[config.mk]
export PLATFORM = asap7
export DESIGN_NAME = bus_source_arbiter
export DESIGN_NICKNAME = d
export VERILOG_FILES = /design/src/rtl/bus_arb_pkg.sv /design/src/rtl/rr_priority_pick.sv /design/src/rtl/bus_source_arbiter.sv
export SDC_FILE = /design/constraint.sdc
export NUM_CORES = 1
export LEC_CHECK = 0
export BUFFER_PORTS_ARGS = -buffer_cell BUFx2_ASAP7_75t_R
export CORE_MARGIN = 1
export CORE_UTILIZATION = 30
export CORNER = BC
export CTS_BUF_LIST = BUFx8_ASAP7_75t_R
export CTS_CLUSTER_DIAMETER = 15
export CTS_CLUSTER_SIZE = 12
export DETAILED_ROUTE_END_ITERATION = 7
export GPL_TIMING_DRIVEN = 0
export PLACE_DENSITY_LB_ADDON = 0.15
export SYNTH_ARGS = -nofsm -noshare
export SYNTH_HDL_FRONTEND = slang
export SYNTH_HIERARCHICAL = 1
export SYNTH_MINIMUM_KEEP_SIZE = 0
export SYNTH_SLANG_ARGS = --single-unit
export TNS_END_PERCENT = 5
[constraint.sdc]
# times in ps, capacitances in fF
create_clock -name clock -period 690 [get_ports clock]
set_input_delay 138 -clock clock [delete_from_list [all_inputs] [get_ports clock]]
set_output_delay 138 -clock clock [all_outputs]
set_load 1 [all_outputs]
[src/rtl/bus_arb_pkg.sv]
// Shared types and constants for the internal CPU bus source arbiter.
// Source indices follow the 32:1 bus multiplexer input ordering.
package bus_arb_pkg;

  localparam int N_SRC = 32;
  localparam int SEL_W = 5;

  typedef enum logic [1:0] {
    IDLE = 2'd0,
    OWN  = 2'd1,
    HOLD = 2'd2
  } state_t;

  localparam logic [SEL_W-1:0] SRC_R0     = 5'd0;
  localparam logic [SEL_W-1:0] SRC_R15    = 5'd15;
  localparam logic [SEL_W-1:0] SRC_HI     = 5'd16;
  localparam logic [SEL_W-1:0] SRC_LO     = 5'd17;
  localparam logic [SEL_W-1:0] SRC_ZHI    = 5'd18;
  localparam logic [SEL_W-1:0] SRC_ZLO    = 5'd19;
  localparam logic [SEL_W-1:0] SRC_PC     = 5'd20;
  localparam logic [SEL_W-1:0] SRC_MDR    = 5'd21;
  localparam logic [SEL_W-1:0] SRC_INPORT = 5'd22;
  localparam logic [SEL_W-1:0] SRC_C      = 5'd23;

endpackage

[src/rtl/rr_priority_pick.sv]
// Combinational round-robin picker: first set request strictly after ptr,
// wrapping, optionally ignoring one excluded index.
module rr_priority_pick
  import bus_arb_pkg::*;
(
  input  logic [N_SRC-1:0] req,
  input  logic [SEL_W-1:0] ptr,
  input  logic             excl_en,
  input  logic [SEL_W-1:0] excl_idx,
  output logic             found,
  output logic [SEL_W-1:0] idx
);

  logic [N_SRC-1:0]   req_m;
  logic [2*N_SRC-1:0] dbl;
  logic [N_SRC-1:0]   rot;
  logic [SEL_W-1:0]   start;
  logic [SEL_W-1:0]   ofs;

  // start wraps 31->0 naturally in 5 bits; bit 0 of rot is source ptr+1
  assign start = ptr + 5'd1;
  assign req_m = req & ~({{(N_SRC-1){1'b0}}, excl_en} << excl_idx);
  assign dbl   = {req_m, req_m} >> start;
  assign rot   = dbl[N_SRC-1:0];

  always_comb begin
    found = 1'b0;
    ofs   = '0;
    for (int i = N_SRC-1; i >= 0; i--) begin
      if (rot[i]) begin
        found = 1'b1;
        ofs   = SEL_W'(i);
      end
    end
  end

  assign idx = start + ofs;

endmodule

[src/rtl/bus_source_arbiter.sv]
// Round-robin owner of the shared CPU bus with bounded lock; all outputs registered
// so sel drives the bus mux Select directly.
module bus_source_arbiter
  import bus_arb_pkg::*;
#(
  parameter int MAX_HOLD = 4
) (
  input  logic             clock,
  input  logic             reset,
  input  logic [N_SRC-1:0] req,
  input  logic             lock,
  output logic [SEL_W-1:0] sel,
  output logic [N_SRC-1:0] gnt,
  output logic             bus_valid,
  output logic             hold_expired
);

  localparam int               HW        = (MAX_HOLD > 1) ? $clog2(MAX_HOLD) : 1;
  localparam logic [HW-1:0]    HOLD_LAST = HW'(MAX_HOLD - 1);

  state_t           state;
  logic [SEL_W-1:0] rr_ptr;
  logic [HW-1:0]    hold_cnt;

  logic             owned;
  logic             lock_req;
  logic             keep;
  logic             forced;
  logic             pick_found;
  logic [SEL_W-1:0] pick_idx;
  logic             win_any;
  logic [SEL_W-1:0] win_idx;

  // sel always names the current owner while owned
  assign owned    = (state != IDLE);
  assign lock_req = owned & lock & req[sel];
  assign keep     = lock_req & (hold_cnt < HOLD_LAST);
  assign forced   = lock_req & ~(hold_cnt < HOLD_LAST);

  rr_priority_pick u_pick (
    .req      (req),
    .ptr      (rr_ptr),
    .excl_en  (owned),
    .excl_idx (sel),
    .found    (pick_found),
    .idx      (pick_idx)
  );

  // A lone requesting owner is re-granted rather than dropping to idle
  always_comb begin
    win_any = 1'b0;
    win_idx = sel;
    if (pick_found) begin
      win_any = 1'b1;
      win_idx = pick_idx;
    end else if (owned && req[sel]) begin
      win_any = 1'b1;
    end
  end

  always_ff @(posedge clock) begin
    if (reset) begin
      state        <= IDLE;
      sel          <= '0;
      gnt          <= '0;
      bus_valid    <= 1'b0;
      hold_expired <= 1'b0;
      rr_ptr       <= SEL_W'(N_SRC - 1);
      hold_cnt     <= '0;
    end else begin
      hold_expired <= forced;
      if (keep) begin
        state    <= HOLD;
        hold_cnt <= hold_cnt + HW'(1);
      end else if (win_any) begin
        state     <= OWN;
        sel       <= win_idx;
        rr_ptr    <= win_idx;
        gnt       <= {{(N_SRC-1){1'b0}}, 1'b1} << win_idx;
        bus_valid <= 1'b1;
        hold_cnt  <= '0;
      end else begin
        state     <= IDLE;
        gnt       <= '0;
        bus_valid <= 1'b0;
        hold_cnt  <= '0;
      end
    end
  end

endmodule

==> run_results.csv, run 1 <==
group,metric,value,unit
status,run_status,"finished, final reports clean",
finish,fill_cells,1717,
route,drc,0,
route,m3WireLength,1.52,mm
worst_setup_path,critPathTopFamily,"compound AO/OA/AOI/OAI gates",
synth,synth_nets,885,
worst_setup_path,critPathArrivalTime,698,ps
floorplan,num_rows,67,
placement,pre_cts_ws,-8.98,ps
floorplan,ios,74,
clock_network,ctsHtreeMaxLevel,2,
synth,yosysSeqAreaShare,14.0,%
worst_hold_path,min_path_cells,1,
route,drt_iter0_markers,326,
worst_setup_path,reg2reg_setup_slack,18,ps
route,ant_nets,0,
timing,setup_violations,0,
timing,hold_viol_final,0,
placement,place_congestion,0.606,
worst_setup_path,slowest_stage,"DFFHQNx2",
route,wl_m4,213,um
worst_setup_path,start_kind,"flip-flop",
global_routing,grt_max_degree,15,
placement,hpwl,2.66,mm
global_routing,grt_usage,9.13,%
route,wire_per_inst,2.98,um
route,wl_m2,1.40,mm
finish,syn_to_final_growth,10.7,%
clock_network,path_clk_slew,15,ps
floorplan,core,329,sq um
clock_network,cts_max_path_buffers,2,
timing,fmax,1.49,GHz
synth,avgSynthCellArea,0.118,sq um
worst_setup_path,crit_path_end_kind,"flip-flop",
timing,final.setup.tns,0,ps
worst_setup_path,path_class,"flip-flop to flip-flop",
floorplan,die_area,411,sq um
placement,dpl_cell_area,109,sq um
synth,yosys_most_used_dff,"DFFHQNx1",
synth,ys_types,57,
floorplan,die_h,20.3,um
route,num_vias,8865,
timing,fin_skew,2.52,ps
worst_setup_path,reg2regPathDepth,27,
global_routing,grt.overflow.total,0,
worst_setup_path,crit_buf_inv,6,
synth,ys_ff_latch,48,
flow_run,maxCapViolations,0,
timing,finalWorstSetupSlack,17.8,ps
route,routed_wl,3.17,mm
worst_setup_path,cp_slowest_stage_delay,54,ps
synth,synthCells,848,
synth,synth_warnings,33,
clock_network,tritoncts,"done",
clock_network,cts_buffers,5,
worst_hold_path,whs_endpoint,"gnt[9]",
worst_setup_path,crit_required,716,ps
clock_network,numClockSinks,48,
worst_setup_path,timing.rr.start,"sel[4]",
route,vias_per_cell,8.34,
finish,n_antenna_cell,0,
floorplan,initial_core_util,30.4,%
clock_network,clk_root_buffer_cell,"BUFx8",
worst_setup_path,rr_endpoint,"gnt[3]",
timing,slew_headroom,75.5,%
finish,fin_area,111,sq um
global_routing,first_global_vias,7757,
worst_hold_path,hp-start,"gnt[9]",
finish,finalNetCount,966,
timing,holdWs,35.6,ps
synth,netlist_area,100,sq um
clock_network,clock_latency,38,ps
timing,min_period,672,ps
worst_hold_path,hold_path_class,"flip-flop to flip-flop",
timing,slew_viol_final,0,
route,first_pass_iters,4,
synth,async_reset_ff_share,0,%
placement,io_buffers,73,
timing,min_period_over_period,97.4,%
floorplan,die-width,20.3,um
finish,drive_gt1_share,45.4,%
worst_setup_path,crit_fanout,9,
timing,worstMarginPinSlew,78.5,ps
global_routing,grt_pass1_wl,4.68,mm
timing,rsz0062_at_grt,"no",
==> routing by layer <==
metal | global-route usage [%] | part of all wire, % | vias up
M4 | 1.67 | 6.7 | 42
M5 | 0.795 | 1.2 | 2
M1 | - | - | 3338
M6 | 0 | 0 | 0
M3 | 18.4 | 48 | 455
M2 | 23.0 | 44 | 5028
M7 | 0 | 0 | -
==> cells in the mapped netlist (12+ instances only) <==
cell / n / area (sq um)
AND3x1: 20 / 1.75
AO21x1: 53 / 4.64
OR4x1: 18 / 1.84
OR3x1: 40 / 3.50
OA211x2: 67 / 7.81
INVx1: 77 / 3.37
NAND2x1: 51 / 4.46
AO221x1: 22 / 3.21
OA21x2: 36 / 3.67
OR5x1: 15 / 1.75
BUFx6f: 13 / 1.90
AND2x2: 79 / 6.91
OA31x2: 12 / 2.62
BUFx2: 25 / 1.82
DFFHQNx1: 48 / 14.0
NOR2x1: 20 / 1.75
AO211x2: 12 / 2.80
OAI22x1: 35 / 5.10
AOI21x1: 28 / 3.27
BUFx3: 16 / 1.40
==> per-stage QoR <==
stage / util (%) / cells
floorplan: - / 848
global placement: 33.2 / 1055
detailed placement: 33.2 / 1055
CTS: 33.6 / 1062
global route: 33.7 / 1063
finish: 33.7 / 1063
==> layout by cell type, fill, tap and decap left out, types with 14 or more instances in the layout <==
| master | n |
|---|---|
| BUFx2 | 97 |
| AND2x2 | 79 |
| INVx1 | 75 |
| OA211x2 | 67 |
| AO21x1 | 53 |
| NAND2x1 | 50 |
| DFFHQNx1 | 47 |
| OR3x1 | 40 |
| OA21x2 | 36 |
| OAI22x1 | 35 |
| AOI21x1 | 28 |
| AO221x1 | 22 |
| NOR2x1 | 20 |
| AND3x1 | 20 |
| OR4x1 | 18 |
| BUFx3 | 16 |
| OR5x1 | 15 |
| BUFx6f | 14 |
==> final cells by class <==
type	count	area, sq um	area share [%]
plain buffers	63	6.69	6.04
clock buffers	6	1.05	0.947
clock inverters	1	0.102	0.0921
inverters	84	3.89	3.51
multi-input cells	651	75.6	68.2
flip-flops and latches	48	14.0	12.6
well taps	134	3.91	3.52
repair buffers	76	5.58	5.04
==> cells by family (layout without fill, tap and decap cells) <==
family | after synthesis | after routing | share of synthesized area, %
adder cells (fa/ha/maj) | 4 | 4 | 0.670
AND/OR/NAND/NOR | 302 | 302 | 29.7
XOR/XNOR | 11 | 11 | 1.79
AO/OA/AOI/OAI | 334 | 334 | 43.3
flip-flops | 48 | 48 | 14.0
buffers and inverters | 149 | 230 | 10.6
==> worst max path at each step <==
stage / startpoint / to / slack (ps) / depth (start not counted)
floorplan: req[3] / gnt[19] / 44 / 25
global placement: req[3] / gnt[16] / -10 / 26
detailed placement: req[3] / gnt[17] / -9 / 26
CTS: sel[1] / gnt[17] / 1 / 29
global route: sel[1] / gnt[9] / 1 / 28
finish: sel[4] / gnt[3] / 18 / 27
==> repair_timing <==
item | 4_1_cts | 5_1_grt
setup endpoints to repair | 24 | 32
pin swaps | 1 | 2
resized for setup | 3 | 6
hold buffers | 0 | 0
setup buffers | 0 | 3
==> state kept, by name (all words and copies together) (netlist names) <==
| register | count |
|---|---|
| rr_ptr | 5 |
| gnt | 32 |
| sel | 5 |
| bus_valid | 1 |
| hold_expired | 1 |
| hold_cnt | 2 |
| state | 2 |
Power of run 1 is not shown: default switching activity piles up to over one toggle a cycle in this logic, so the estimate is an artifact.
==> run 2, diff against run 1 <==
ABC_CLOCK_PERIOD_IN_PS = 690   (was unset)
SYNTH_HIERARCHICAL = unset   (was 1)
SYNTH_MINIMUM_KEEP_SIZE = unset   (was 0)
==> run_results.csv, run 2 <==
group,metric,value,unit
worst_setup_path,critPathArrivalTime,603,ps
timing,hold_viol_final,0,
clock_network,tritoncts,"done",
placement,place_congestion,0.593,
global_routing,grt_max_degree,15,
clock_network,numClockSinks,48,
placement,hpwl,2.82,mm
finish,syn_to_final_growth,10.2,%
worst_setup_path,start_kind,"input port",
finish,largest_reg_flops,32,
worst_setup_path,path_class,"input port to flip-flop",
timing,slew_headroom,84.2,%
worst_hold_path,whs_endpoint,"gnt[26]",
route,wire_per_inst,3.18,um
worst_setup_path,crit_path_end_kind,"flip-flop",
route,ant_nets,0,
route,m3WireLength,1.66,mm
clock_network,postCtsSetupBuffers,0,
timing,fin_skew,2.43,ps
synth,ys_ff_latch,48,
finish,finish.utilization,33.6,%
finish,top_register,"gnt",
synth,synth_top_area_share,13.9,%
timing,rsz0062_at_grt,"no",
route,wl_m4,319,um
timing,setup_violations,0,
global_routing,busiest_layer,"M2",
synth,synth_top_area_cell,"DFFHQNx1",
route,num_vias,9487,
timing,min_period_over_period,83.1,%
worst_setup_path,crit_required,719,ps
flow_run,maxCapViolations,0,
route,drt_iter0_markers,310,
global_routing,grt_pass1_wl,4.92,mm
floorplan,die_area,412,sq um
clock_network,cts_buffers,5,
timing,min_period,574,ps
finish,instances_no_fill,1085,
clock_network,ctsHtreeMaxLevel,2,
timing,fmax,1.74,GHz
global_routing,m2_usage,24.6,%
worst_setup_path,cp_common_cell,"OA21x2",
worst_setup_path,crit_fanout,8,
route,routed_wl,3.45,mm
finish,drive_gt1_share,42.3,%
clock_network,hold_buffers,0,
synth,synthCells,871,
worst_hold_path,hold_path_class,"flip-flop to flip-flop",
clock_network,cts_max_path_buffers,2,
floorplan,initial_core_util,30.5,%
floorplan,core,330,sq um
worst_setup_path,reg2regPathDepth,21,
worst_hold_path,min_path_cells,2,
synth,synth_warnings,1,
finish,finalNetCount,987,
route,vias_per_cell,8.74,
synth,yosysSeqAreaShare,13.9,%
global_routing,first_global_vias,8126,
synth,synth_most_common_cell,"OA211x2",
worst_setup_path,slowest_stage,"AO32x1",
clock_network,cts_resized,0,
floorplan,die-width,20.3,um
timing,worstMarginPinSlew,50.6,ps
worst_setup_path,reg2reg_setup_slack,127,ps
synth,ys_types,46,
synth,yosys_most_used_dff,"DFFHQNx1",
synth,netlist_area,101,sq um
worst_setup_path,cp_slowest_stage_delay,35,ps
worst_setup_path,path_cells,"BUFx2 > INVx1 > AOI21x1 > AO32x1 > OR3x1 > AO32x1 > OR4x1 > AO22x1 > OA211x2 > OA21x2 > OA21x2 > OA211x2 > OA21x2 > OR2x2 > FAx1 > AO21x1 > BUFx2 > AND4x1 > OA31x2 > OA21x2 > AO32x1",
clock_network,path_clk_slew,14,ps
global_routing,grt.overflow.total,0,
placement,io_buffers,73,
global_routing,grt_usage,9.72,%
finish,layout_common_cells,"BUFx2 (127), OA211x2 (74), INVx1 (69), NAND2x1 (66), AND2x2 (54)",
route,first_pass_iters,4,
finish,layout_commonest_cell,"BUFx2",
timing,slew_viol_final,0,
floorplan,ios,74,
worst_hold_path,hp-start,"gnt[26]",
floorplan,die_h,20.3,um
floorplan,num_rows,67,
synth,synth_nets,907,
synth,synth_area_leaders,"DFFHQNx1 (14%), OA211x2 (8.6%), NAND2x1 (5.7%)",
route,drc,0,
clock_network,clock_latency,38,ps
global_routing,grtUsagem4,1.83,%
worst_setup_path,rr_endpoint,"gnt[29]",
clock_network,clk_root_buffer_cell,"BUFx8",
placement,dp.cells,1078,
finish,top_regs,"gnt: 32 flops, rr_ptr: 5 flops, sel: 5 flops",
timing,final.setup.tns,0,ps
synth,avgSynthCellArea,0.115,sq um
synth,synth_top_cells_by_count,"OA211x2 (74), INVx1 (69), NAND2x1 (66)",
route,wl_m2,1.44,mm
worst_setup_path,timing.rr.start,"sel[0]",
finish,n_antenna_cell,0,
synth,async_reset_ff_share,0,%
status,run_status,"finished, final reports clean",
global_routing,use_m3,19.6,%
## run 2: cell type report
cell class | count | area (sq um)
Clock inverter | 2 | 0.146
Timing Repair Buffer | 73 | 5.32
Inverter | 72 | 3.19
Tap cell | 134 | 3.91
Multi-Input combinational cell | 686 | 78.1
Clock buffer | 5 | 0.875
Sequential cell | 48 | 14.0
Buffer | 65 | 5.22
Fill cell | 1707 | 219
## run 2: per-stage QoR
| stage | hold WS, ps | worst slack [ps] | area, sq um |
|---|---|---|---|
| finish | 43.8 | 116 | 111 |
| global placement | 43.3 | 74.6 | 110 |
| CTS | 44.1 | 120 | 111 |
| detailed placement | 43.6 | 76.7 | 110 |
| floorplan | 44.9 | 126 | 101 |
| global route | 44.9 | 108 | 111 |
## run 2: worst max-delay path, delay by kind of cell
kind | cells | cell delay (ps)
and+or+nand+nor | 4 | 99
AOI/OAI and AO/OA | 13 | 288
buffers and inverters | 3 | 45
adders and majority gates | 1 | 25
## run 2: layer usage
| metal | up-vias | part of all wire (%) |
|---|---|---|
| M7 | - | 0 |
| M6 | 0 | 0 |
| M5 | 0 | 0.96 |
| M4 | 44 | 9.3 |
| M3 | 615 | 48 |
| M2 | 5343 | 42 |
| M1 | 3485 | - |
## run 2: worst max-delay path by stage
stage	start	end	slack (ps)	cells past startpoint
after floorplan	req[2]	gnt[16]	126	20
after global placement	req[2]	gnt[19]	75	21
after detailed placement	req[2]	gnt[25]	77	21
after CTS	req[2]	gnt[19]	120	21
after global routing	req[2]	gnt[23]	108	21
final	req[2]	gnt[29]	116	21
## run 2: kinds of logic (layout without fill, tap and decap cells)
logic type	after synthesis	count (layout)	synth area share, %
compound gates	338	338	44.1
simple gates	335	335	31.5
fa+ha+maj	1	1	0.203
flops	48	48	13.9
xor+xnor	12	12	1.91
buf+inv	137	217	8.37
Power of run 2 is left out for the same reason.
